**src/rtl/sha3_absorb_ctrl.sv**
```systemverilog
// SHA-3 absorb/squeeze controller.
// Splits an AXI-Stream message into rate-sized lanes for the rate buffer,
// zero-fills the tail of the final block, starts the Keccak permutation and
// streams the digest lanes back out. Padding itself is done downstream; this
// block only signals which permutation carries the final (padded) block.
module sha3_absorb_ctrl #(
  parameter int DW = 64
) (
  input  logic          ACLK,
  input  logic          ARESET,
  // message stream
  input  logic          s_axis_tvalid,
  output logic          s_axis_tready,
  input  logic [DW-1:0] s_axis_tdata,
  input  logic          s_axis_tlast,
  input  logic [1:0]    s_axis_tuser,
  // rate buffer write port
  output logic          blk_we,
  output logic [4:0]    blk_idx,
  output logic [DW-1:0] blk_wdata,
  // padding stage / permutation core
  output logic          pad_last,
  output logic [1:0]    pad_mode,
  output logic          perm_start,
  input  logic          perm_done,
  // digest read port
  output logic [2:0]    dig_rd_idx,
  input  logic [DW-1:0] dig_rdata,
  // digest stream
  output logic          m_axis_tvalid,
  input  logic          m_axis_tready,
  output logic [DW-1:0] m_axis_tdata,
  output logic          m_axis_tlast,
  output logic          busy
);

  typedef enum logic [2:0] {
    ST_IDLE,
    ST_ABSORB,
    ST_ZFILL,
    ST_PERM,
    ST_WAIT,
    ST_SQUEEZE
  } state_t;

  // Index of the last rate lane (R-1) for each mode: R = 18, 17, 13, 9.
  function automatic logic [4:0] rate_last(input logic [1:0] mode);
    case (mode)
      2'd0:    return 5'd17;
      2'd1:    return 5'd16;
      2'd2:    return 5'd12;
      default: return 5'd8;
    endcase
  endfunction

  // Index of the last digest lane (L-1) for each mode: L = 4, 4, 6, 8.
  function automatic logic [2:0] dig_last(input logic [1:0] mode);
    case (mode)
      2'd0:    return 3'd3;
      2'd1:    return 3'd3;
      2'd2:    return 3'd5;
      default: return 3'd7;
    endcase
  endfunction

  state_t     state_q, state_d;
  logic [4:0] cnt_q, cnt_d;
  logic [2:0] didx_q, didx_d;
  logic       last_msg_q, last_msg_d;
  logic       extra_blk_q, extra_blk_d;
  logic [1:0] mode_q, mode_d;

  // Mode in force this cycle: in IDLE the incoming beat defines it.
  logic [1:0] mode_cur;
  logic [4:0] r_last;

  assign mode_cur = (state_q == ST_IDLE) ? s_axis_tuser : mode_q;
  assign r_last   = rate_last(mode_cur);

  // State register with synchronous reset.
  always_ff @(posedge ACLK) begin
    // NOTE: non-blocking assignments here so every flop samples the values of
    // the previous cycle regardless of statement order.
    if (ARESET) begin
      state_q     <= ST_IDLE;
      cnt_q       <= '0;
      didx_q      <= '0;
      last_msg_q  <= 1'b0;
      extra_blk_q <= 1'b0;
      mode_q      <= '0;
    end else begin
      state_q     <= state_d;
      cnt_q       <= cnt_d;
      didx_q      <= didx_d;
      last_msg_q  <= last_msg_d;
      extra_blk_q <= extra_blk_d;
      mode_q      <= mode_d;
    end
  end

  // Next-state and output decode; everything stays at zero while in reset.
  always_comb begin
    // NOTE: every variable gets a default before the case so no path can
    // leave one unassigned and infer a latch.
    state_d       = state_q;
    cnt_d         = cnt_q;
    didx_d        = didx_q;
    last_msg_d    = last_msg_q;
    extra_blk_d   = extra_blk_q;
    mode_d        = mode_q;
    s_axis_tready = 1'b0;
    blk_we        = 1'b0;
    blk_idx       = '0;
    blk_wdata     = '0;
    pad_last      = 1'b0;
    pad_mode      = '0;
    perm_start    = 1'b0;
    dig_rd_idx    = '0;
    m_axis_tvalid = 1'b0;
    m_axis_tdata  = '0;
    m_axis_tlast  = 1'b0;
    busy          = 1'b0;

    if (!ARESET) begin
      busy     = (state_q != ST_IDLE);
      pad_mode = mode_q;

      case (state_q)
        ST_IDLE: begin
          s_axis_tready = 1'b1;
          if (s_axis_tvalid) begin
            // First lane of every message always lands at index 0.
            blk_we    = 1'b1;
            blk_idx   = 5'd0;
            blk_wdata = s_axis_tdata;
            mode_d    = s_axis_tuser;
            cnt_d     = 5'd1;
            if (s_axis_tlast) begin
              // Every rate is larger than one lane, so a one-word message
              // always needs zero fill.
              last_msg_d = 1'b1;
              state_d    = ST_ZFILL;
            end else begin
              state_d = ST_ABSORB;
            end
          end
        end

        ST_ABSORB: begin
          s_axis_tready = 1'b1;
          if (s_axis_tvalid) begin
            blk_we    = 1'b1;
            blk_idx   = cnt_q;
            blk_wdata = s_axis_tdata;
            cnt_d     = cnt_q + 5'd1;
            if (cnt_q == r_last) begin
              // Block full. If the message also ends here, this block goes
              // out unpadded and an all-zero padded block follows.
              if (s_axis_tlast) extra_blk_d = 1'b1;
              state_d = ST_PERM;
            end else if (s_axis_tlast) begin
              last_msg_d = 1'b1;
              state_d    = ST_ZFILL;
            end
          end
        end

        ST_ZFILL: begin
          blk_we    = 1'b1;
          blk_idx   = cnt_q;
          blk_wdata = '0;
          cnt_d     = cnt_q + 5'd1;
          if (cnt_q == r_last) state_d = ST_PERM;
        end

        ST_PERM: begin
          perm_start = 1'b1;
          pad_last   = last_msg_q;
          state_d    = ST_WAIT;
        end

        ST_WAIT: begin
          if (perm_done) begin
            if (extra_blk_q) begin
              extra_blk_d = 1'b0;
              last_msg_d  = 1'b1;
              cnt_d       = 5'd0;
              state_d     = ST_ZFILL;
            end else if (last_msg_q) begin
              didx_d  = 3'd0;
              state_d = ST_SQUEEZE;
            end else begin
              cnt_d   = 5'd0;
              state_d = ST_ABSORB;
            end
          end
        end

        ST_SQUEEZE: begin
          // Data comes straight from the digest lane selected by didx, so it
          // holds steady for as long as didx does.
          m_axis_tvalid = 1'b1;
          dig_rd_idx    = didx_q;
          m_axis_tdata  = dig_rdata;
          m_axis_tlast  = (didx_q == dig_last(mode_q));
          if (m_axis_tready) begin
            didx_d = didx_q + 3'd1;
            if (didx_q == dig_last(mode_q)) begin
              last_msg_d = 1'b0;
              cnt_d      = 5'd0;
              state_d    = ST_IDLE;
            end
          end
        end

        default: state_d = ST_IDLE;
      endcase
    end
  end

endmodule

```
**config.mk**
```make
export PLATFORM = asap7
export DESIGN_NAME = sha3_absorb_ctrl
export DESIGN_NICKNAME = d
export VERILOG_FILES = /design/src/rtl/sha3_absorb_ctrl.sv
export SDC_FILE = /design/constraint.sdc
export NUM_CORES = 1
export LEC_CHECK = 0
export BUFFER_PORTS_ARGS = -buffer_cell BUFx2_ASAP7_75t_R
export CAP_MARGIN = 15
export CORE_ASPECT_RATIO = 1.25
export CORE_MARGIN = 1.5
export CORE_UTILIZATION = 40
export CORNER = BC
export CTS_CLUSTER_SIZE = 8
export DETAILED_ROUTE_END_ITERATION = 8
export PLACE_DENSITY = 0.95
export SETUP_SLACK_MARGIN = 2.0
export SYNTH_ARGS = -nofsm -noshare
export SYNTH_HDL_FRONTEND = slang
export SYNTH_SLANG_ARGS = --single-unit
export TNS_END_PERCENT = 10
```
**constraint.sdc**
```tcl
# times in ps, capacitances in fF
create_clock -name ACLK -period 425 [get_ports ACLK]
set_input_delay 63.75 -clock ACLK [delete_from_list [all_inputs] [get_ports ACLK]]
set_output_delay 63.75 -clock ACLK [all_outputs]
set_load 0.5 [all_outputs]
```
==> run_results.csv, run 1 <==
group,metric,value,unit
power_and_ir_drop,power_density,9580,nW/µm²
clock_network,htreeDepth,1,
floorplan,pin_count,281,
route,vias,4260,
setup_path,cp-end-kind,"primary output",
route,vias_per_cell,6.67,
timing,max_slew_margin,0.594,
worst_hold_path,min_path_cells,1,
placed_design,place.gp.congestion,0.615,
cells_and_area,final_cell_mix,"BUFx2, AND3x1, INVx1, NOR2x1, DFFHQNx1",
global_routing,globalRouteTotalUtil,0.123,
timing,drv_slew,0,
timing,worst_slew_pin_slew,130,ps
timing,setup_tns,0,ps
cells_and_area,final_nets,704,
yosys,yosysSeqAreaShare,0.137,
yosys,synth-async-reset-ratio,0,
route,m4_length,275,µm
timing,skew,2.04,ps
clock_network,postCtsSetupBuffers,0,
yosys,ys.warnings.count,1,
cells_and_area,n_fill_cell,432,
setup_path,timing.rr.start,"state_q[0]",
yosys,ys_types,34,
clock_network,cts_buffer_depth,2,
yosys,synthXorXnorAreaFrac,0.0205,
global_routing,grt_overflow,0,
setup_path,rrSetupSlack,134,ps
setup_path,reg2reg_depth,7,
run_status,status,"complete, no violations",
cells_and_area,mostFrequentLayoutCell,"BUFx2",
yosys,synthAdderAreaFrac,0,
yosys,syn_inst,317,
route,remaining_drc_errors,0,
route,wl_m3,652,µm
setup_path,path_cells,"INVx1 > AND3x1 > BUFx6f > AND3x1 > BUFx2",
setup_path,worst_path_max_delay_cell,"DFFHQNx1",
global_routing,use_m2,0.231,
global_routing,grt_pass1_wl,2220,µm
route,antenna_left,0,
run,drv_cap,0,
cells_and_area,drive_above_1_share,0.570,
timing,setup_violations,0,
clock_network,ctsResizeCount,0,
setup_path,crit_fanout,54,
setup_path,startpoint_type,"flop",
setup_path,worstPathBufferInverterCount,3,
floorplan,die_x,11.0,µm
clock_network,path_clk_slew,21,ps
setup_path,crit_family,"buffers and inverters",
setup_path,required,361,ps
placed_design,port_buffers,280,
yosys,synth-compound-area-share,0.158,
yosys,synth_nets,453,
route,wl_m2,483,µm
worst_hold_path,min_to,"extra_blk_q",
cells_and_area,n_antenna_cell,0,
route,first_iter_violations,184,
yosys,yosys.area_share.simple,0.567,
yosys,ys_ff_latch,15,
timing,min_period,365,ps
cells_and_area,area_delta_synth_final,63.3,%
floorplan,initial_core_util,0.414,
global_routing,grtUsagem4,0.0866,
floorplan,num_rows,36,
setup_path,crit_top_cell,"AND3x1",
global_routing,use_m3,0.227,
floorplan,core,77.2,µm²
yosys,synthesis.area,32.0,µm²
setup_path,critPathKind,"flop to primary output",
clock_network,cts_tree,"built",
power_and_ir_drop,p_leak,34.1,nW
setup_path,slowest_delay,74,ps
setup_path,crit_arrival,302,ps
global_routing,grt_max_degree,67,
power_and_ir_drop,vdd_ir_drop_max,2850,µV
clock_network,cts_hold_buffers,0,
worst_hold_path,hold_class,"flop to flop",
clock_network,clock_latency,32,ps
timing,period_share,0.860,
clock_network,cts-root-buf,"BUFx2",
global_routing,grt_pass1_vias,3816,
yosys,synth_top_flop_cell,"DFFHQNx1",
setup_path,r2r-end,"state_q[0]",
floorplan,die_area,143,µm²
clock_network,cts_buffers,3,
yosys,synth_comb_area_leader,"simple AND/OR/NAND/NOR gates",
placed_design,place_ws,106,ps
timing,clock.fmax,2740,MHz
worst_hold_path,min-delay-start,"extra_blk_q",
global_routing,grt_most_used_layer,"M2",
timing,rsz0062_at_grt,"no",
route,wire_per_inst,2.43,µm
placed_design,hpwl,1360,µm
floorplan,die_h,13.0,µm
timing,layout_setup_ws,59.7,ps
route,first_pass_iters,5,
clock_network,numClockSinks,15,
yosys,avgSynthCellArea,0.101,µm²
timing,finalHoldViolations,0,
route,totalWireLength,1550,µm
## report_power, final
part           switching [mW]  internal, mW  total, mW
logic                   0.173         0.183      0.356
registers              0.0375        0.0758      0.113
clock network          0.0179        0.0126     0.0305
total                   0.229         0.271      0.500
## worst register-to-register path, delay by kind of cell (launching register included)
| kind | cells | stage delay (ps) |
|---|---|---|
| AND/OR/NAND/NOR | 3 | 94 |
| flip-flops | 1 | 77 |
| buffers and inverters | 1 | 37 |
| AO/OA/AOI/OAI | 3 | 82 |
## metal layers
metal,vias up,share of wire
M7,-,0
M6,0,0
M5,0,0.091
M4,141,0.18
M3,445,0.42
M2,2052,0.31
M1,1622,-
## through the flow
step	std cells	cell area (µm²)	hold slack (ps)	total power, mW	utilization
after floorplan	317	32.0	41.6	0.385	-
after global placement	635	51.9	44.2	0.464	0.673
after detailed placement	635	51.9	44.2	0.469	0.673
after CTS	639	52.2	45.0	0.498	0.676
after global routing	639	52.2	47.7	0.518	0.676
final	639	52.2	45.0	0.500	0.676
## cell families (layout without fill, tap and decap cells)
family / Yosys count / count (layout)
XOR/XNOR: 4 / 4
buffers and inverters: 55 / 305
AO/OA/AOI/OAI: 42 / 42
flip-flops: 15 / 15
AND/OR/NAND/NOR: 201 / 201
## cells in the mapped netlist, types with 3 or more instances
master    count  area share
OR4x1         3      0.0096
OA21x2        7       0.022
AOI21x1       6       0.022
NAND3x1       4       0.020
OR3x1         8       0.022
AO21x1        7       0.019
DFFHQNx1     15        0.14
OAI21x1       5       0.018
BUFx2        33       0.075
NAND2x1      13       0.036
INVx1        16       0.022
NOR2x1       15       0.041
BUFx3         3      0.0082
OR2x2         3      0.0082
OA211x2       7       0.026
AND2x2       11       0.030
AOI211x1      3       0.016
AND3x1      137        0.38
## worst max-delay path by stage
| stage | cells after the start | to | start |
|---|---|---|---|
| final | 5 | m_axis_tdata[29] | state_q[0] |
| after global routing | 5 | m_axis_tdata[29] | state_q[0] |
| after CTS | 5 | m_axis_tdata[29] | state_q[0] |
| after detailed placement | 5 | m_axis_tdata[29] | state_q[0] |
| after global placement | 5 | m_axis_tdata[48] | state_q[0] |
| after floorplan | 7 | m_axis_tdata[37] | state_q[2] |
## cell type report
type / count / area, µm² / share of cell area
multi-input cells: 247 / 23.8 / 0.456
repair buffers: 285 / 20.9 / 0.401
clock buffers: 4 / 0.292 / 0.00559
inverters: 16 / 0.700 / 0.0134
flip-flops and latches: 15 / 4.37 / 0.0838
well taps: 72 / 2.10 / 0.0402
## flip-flops by register name, indices dropped and copies added (netlist names)
signal	flops
cnt_q	5
didx_q	3
state_q	3
mode_q	2
extra_blk_q	1
last_msg_q	1
No activity file was read; power rests on OpenSTA's default activity.
==> run 2, diff against run 1 <==
Settings changed: CTS_BUF_LIST set to BUFx16f_ASAP7_75t_R.
==> run 2 against run 1 <==
Compared with the run above: wire length is 0.90% higher; first-iteration DRC count is 2.2% higher; via count is 0.26% higher; clock skew is 1.1 ps lower; utilization is 0.93 points higher.
==> run_results.csv, run 2 (synthesized netlist as in run 1, its figures left out) <==
group,metric,value,unit
run_status,status,"complete, no violations",
setup_path,critPathKind,"flop to primary output",
floorplan,core,77.2,µm²
clock_network,clock_latency,28,ps
route,antenna_left,0,
setup_path,crit_fanout,54,
cells_and_area,drive_above_1_share,0.568,
power_and_ir_drop,power_density,10600,nW/µm²
clock_network,numClockSinks,15,
cells_and_area,instances_no_fill,639,
route,wire_per_inst,2.45,µm
route,totalWireLength,1570,µm
timing,rsz0062_at_grt,"no",
clock_network,cts-root-buf,"BUFx16f",
clock_network,postCtsSetupBuffers,0,
clock_network,htreeDepth,1,
clock_network,cts_buffers,3,
power_and_ir_drop,p_leak,34.9,nW
power_and_ir_drop,power,0.561,mW
clock_network,ctsResizeCount,0,
cells_and_area,final_cell_mix,"BUFx2, AND3x1, INVx1, NOR2x1, DFFHQNx1",
timing,skew,0.959,ps
global_routing,grt_pass1_vias,3831,
cells_and_area,largest_reg_flops,5,
timing,timing.hold.ws,46.5,ps
setup_path,required,361,ps
floorplan,die_area,143,µm²
cells_and_area,mostFrequentLayoutCell,"BUFx2",
cells_and_area,final_nets,704,
setup_path,crit_arrival,295,ps
floorplan,pin_count,281,
global_routing,grt_max_degree,67,
timing,drv_slew,0,
cells_and_area,fin_util,0.686,
cells_and_area,n_antenna_cell,0,
placed_design,place_inst,635,
clock_network,cts_buffer_depth,2,
cells_and_area,n_fill_cell,425,
cells_and_area,top_register,"cnt_q",
timing,setup_tns,0,ps
clock_network,path_clk_slew,7,ps
cells_and_area,multiInputGateArea,23.8,µm²
timing,min_period,359,ps
cells_and_area,largestRegisters,"cnt_q x5, didx_q x3, state_q x3",
power_and_ir_drop,vdd_ir_drop_max,3080,µV
timing,worst_slew_pin_slew,135,ps
cells_and_area,area_delta_synth_final,65.5,%
cells_and_area,regArea,4.37,µm²
route,first_iter_violations,188,
timing,max_slew_margin,0.577,
placed_design,port_buffers,280,
route,vias,4271,
global_routing,grt_pass1_wl,2250,µm
route,first_pass_iters,4,
floorplan,initial_core_util,0.414,
timing,layout_setup_ws,66.2,ps
clock_network,cts_tree,"built",
setup_path,cp-end-kind,"primary output",
timing,setup_violations,0,
worst_hold_path,hold_class,"flop to flop",
timing,finalHoldViolations,0,
global_routing,grt_overflow,0,
placed_design,place.gp.congestion,0.615,
timing,clock.fmax,2790,MHz
floorplan,die_h,13.0,µm
placed_design,hpwl,1360,µm
timing,period_share,0.844,
route,vias_per_cell,6.68,
run,drv_cap,0,
route,remaining_drc_errors,0,
cells_and_area,finalInstanceArea,52.9,µm²
floorplan,num_rows,36,
placed_design,placed_area,51.9,µm²
floorplan,die_x,11.0,µm
global_routing,globalRouteTotalUtil,0.124,
clock_network,cts_hold_buffers,0,
setup_path,startpoint_type,"flop",
placed_design,place_ws,106,ps
==> run 2: changes by cell type in the layout (fill, tap and decap cells not counted), sizes merged <==
cell	change
INV	+1
BUF	-1
==> run 2: report_power, final <==
part / internal (mW) / leakage (nW) / switching (mW) / total, mW
registers: 0.0770 / 2.44 / 0.0379 / 0.115
clock network: 0.0648 / 0.995 / 0.0234 / 0.0883
logic: 0.183 / 31.5 / 0.175 / 0.358
==> run 2: path summary, 6_finish.rpt <==
check	to	slack [ps]	startpoint	cells after the start
worst min-delay path	extra_blk_q	46	extra_blk_q	1
worst min register to register	extra_blk_q	46	extra_blk_q	1
worst max register to register	state_q[0]	130	state_q[0]	7
worst max-delay path	m_axis_tdata[29]	66	state_q[0]	5
==> run 2: critical path, stage by stage, from the launching register on <==
cell and delay [ps]:
DFFHQNx1 70, INVx1 39, AND3x1 66, BUFx6f 39
AND3x1 23, BUFx2 14
==> run 2: cell type report <==
cell class	count	area share
multi-input combinational	247	0.450
timing repair buffer	285	0.395
sequential	15	0.0827
tap	72	0.0397
clock buffer	3	0.0182
inverter	16	0.0132
clock inverter	1	0.000827
==> run 2: routing by layer <==
layer | vias to the layer above | global-route usage | share of wire | wire length, µm
M4 | 140 | 0.0866 | 0.17 | 273
M3 | 438 | 0.233 | 0.42 | 659
M7 | - | 0 | 0 | 0
M1 | 1623 | - | - | -
M6 | 0 | 0 | 0 | 0
M5 | 0 | 0.0594 | 0.091 | 142
M2 | 2070 | 0.235 | 0.31 | 491
==> run 3, diff against run 2 <==
Settings changed: ABC_AREA set to 1, CORE_UTILIZATION 40 to 38, PLACE_DENSITY 0.95 to 0.93.
Clock period 425 ps to 370 ps, I/O delays scaled along.
==> run 3 against run 2 <==
Compared with the run above: area after synthesis rose by 4.3%; setup slack got worse by 18 ps; largest cell class unchanged; cell area rose by 5.2%; global-route usage fell by 0.76 points; first-iteration DRC count fell by 11%; critical path depth rose by 3; wire length rose by 1.3%; total power rose by 14%; register-to-register slack got worse by 9.8 ps; via count fell by 2.5%; sequential share of layout area fell by 0.41 points; highest routed layer unchanged; worst hold slack got worse by 2.4 ps.
==> run_results.csv, run 3 <==
group,metric,value,unit
power_and_ir_drop,power,0.639,mW
worst_hold_path,hold_class,"flop to flop",
yosys,post_synth_main_area_contributors,"AND3x1, AND2x2, DFFHQNx1",
route,first_pass_iters,3,
floorplan,core,85.3,µm²
cells_and_area,drive_above_1_share,0.639,
yosys,ys_types,25,
cells_and_area,final_cell_mix,"BUFx2, AND3x1, AND2x2, INVx1, NOR2x1",
route,antenna_left,0,
route,wl_m2,470,µm
clock_network,cts_hold_buffers,0,
route,m4_length,308,µm
yosys,yosysTopAreaCellShare,0.199,
run_status,status,"complete, no violations",
timing,setup_violations,0,
setup_path,crit_fanout,68,
setup_path,critPathKind,"flop to primary output",
timing,setup_tns,0,ps
route,wire_per_inst,2.34,µm
yosys,synth_top_flop_cell,"DFFHQNx1",
floorplan,num_rows,38,
placed_design,port_buffers,280,
setup_path,reg2reg_depth,10,
cells_and_area,final_nets,738,
global_routing,grt_max_degree,69,
yosys,synth-async-reset-ratio,0,
floorplan,initial_core_util,0.391,
timing,skew,1.34,ps
timing,max_slew_margin,0.665,
timing,finalHoldViolations,0,
timing,clock.fmax,3110,MHz
yosys,yosysSeqAreaShare,0.131,
placed_design,hpwl,1410,µm
timing,timing.hold.ws,44.1,ps
cells_and_area,largest_reg_flops,5,
clock_network,clock_latency,28,ps
run,drv_cap,0,
clock_network,htreeDepth,1,
power_and_ir_drop,vdd_ir_drop_max,3880,µV
yosys,yosysTopAreaCell,"AND3x1",
timing,period_share,0.870,
clock_network,cts_buffers,3,
worst_hold_path,min_to,"extra_blk_q",
global_routing,grt_pass1_vias,3865,
cells_and_area,n_fill_cell,464,
global_routing,globalRouteTotalUtil,0.117,
cells_and_area,mostFrequentLayoutCell,"BUFx2",
clock_network,cts_buffer_depth,2,
timing,drv_slew,0,
setup_path,crit_arrival,267,ps
clock_network,cts-root-buf,"BUFx16f",
global_routing,grt_pass1_wl,2230,µm
clock_network,numClockSinks,15,
route,totalWireLength,1590,µm
route,vias_per_cell,6.15,
floorplan,die_x,11.4,µm
global_routing,grt_overflow,0,
yosys,ys.warnings.count,1,
clock_network,postCtsSetupBuffers,0,
setup_path,r2r-end,"state_q[1]",
yosys,synth_most_common_cell,"AND3x1",
floorplan,pin_count,281,
floorplan,die_area,153,µm²
cells_and_area,largestRegisters,"cnt_q x5, didx_q x3, state_q x3",
yosys,synth.cells.most_frequent,"AND3x1, AND2x2, INVx1",
setup_path,startpoint,"state_q[1]",
clock_network,ctsResizeCount,0,
setup_path,required,315,ps
setup_path,cp-end-kind,"primary output",
yosys,avgSynthCellArea,0.0989,µm²
placed_design,place.gp.congestion,0.565,
setup_path,startpoint_type,"flop",
yosys,synthesis.area,33.3,µm²
route,remaining_drc_errors,0,
setup_path,rrSetupSlack,120,ps
yosys,ys_ff_latch,15,
timing,worst_slew_pin_slew,107,ps
floorplan,die_h,13.5,µm
setup_path,timing.rr.start,"state_q[2]",
cells_and_area,top_register,"cnt_q",
yosys,synth_nets,473,
yosys,syn_inst,337,
worst_hold_path,min_path_cells,1,
clock_network,cts_tree,"built",
cells_and_area,area_delta_synth_final,66.9,%
worst_hold_path,min-delay-start,"extra_blk_q",
power_and_ir_drop,p_leak,38.5,nW
route,top_layer,"M5",
power_and_ir_drop,power_density,11500,nW/µm²
route,first_iter_violations,168,
clock_network,path_clk_slew,8,ps
cells_and_area,n_antenna_cell,0,
timing,min_period,322,ps
route,vias,4164,
timing,rsz0062_at_grt,"no",
route,wl_m3,661,µm
-- run 3: power breakdown --
part           internal (mW)  switching [mW]  leakage (nW)
clock                 0.0747          0.0285          1.01
sequential            0.0839          0.0199          2.45
combinational          0.176           0.256          35.0
-- run 3: metrics by stage --
stage,utilization,instances,setup slack (ps),cell area [µm²]
final,0.652,677,48.0,55.6
after global routing,0.652,677,38.6,55.6
after CTS,0.652,677,52.6,55.6
after detailed placement,0.640,673,85.3,54.6
after global placement,0.640,673,91.8,54.6
after floorplan,-,337,132,33.3
-- run 3: kinds of logic after synthesis --
logic type / after synthesis / synth area share
AND/OR/NAND/NOR: 208 / 0.572
buffers and inverters: 56 / 0.0962
AO/OA/AOI/OAI: 52 / 0.171
flip-flops: 15 / 0.131
XOR/XNOR: 6 / 0.0289
-- run 3: layer usage --
metal,global-route usage,up-vias
M5,0.0612,0
M2,0.225,1960
M1,-,1632
M6,0,0
M7,0,-
M3,0.219,428
M4,0.0707,144
-- run 3: worst max path at each step --
stage	cells after the start	slack, ps	to
2_1_floorplan	7	132	dig_rd_idx[0]
4_1_cts	8	53	m_axis_tlast
5_1_grt	8	39	m_axis_tlast
3_5_place_dp	8	85	m_axis_tlast
6_report	8	48	m_axis_tlast
3_3_place_gp	8	92	m_axis_tlast
-- run 3: area by class of cell --
| type | count | area [µm²] | share of cell area |
|---|---|---|---|
| clock buffer | 3 | 0.962 | 0.0173 |
| clock inverter | 1 | 0.0583 | 0.00105 |
| inverter | 33 | 1.53 | 0.0275 |
| multi-input combinational | 266 | 25.8 | 0.463 |
| sequential | 15 | 4.37 | 0.0786 |
| tap | 76 | 2.22 | 0.0398 |
| timing repair buffer | 283 | 20.7 | 0.373 |
-- run 3: critical path, stage by stage, from the launching register on --
cell and delay (ps):
DFFHQNx1 50, INVx3 18, NOR2x1 19, NAND2x1 23, NOR2x1 10, BUFx3 46, INVx1 33, NOR2x1 14
BUFx2 16
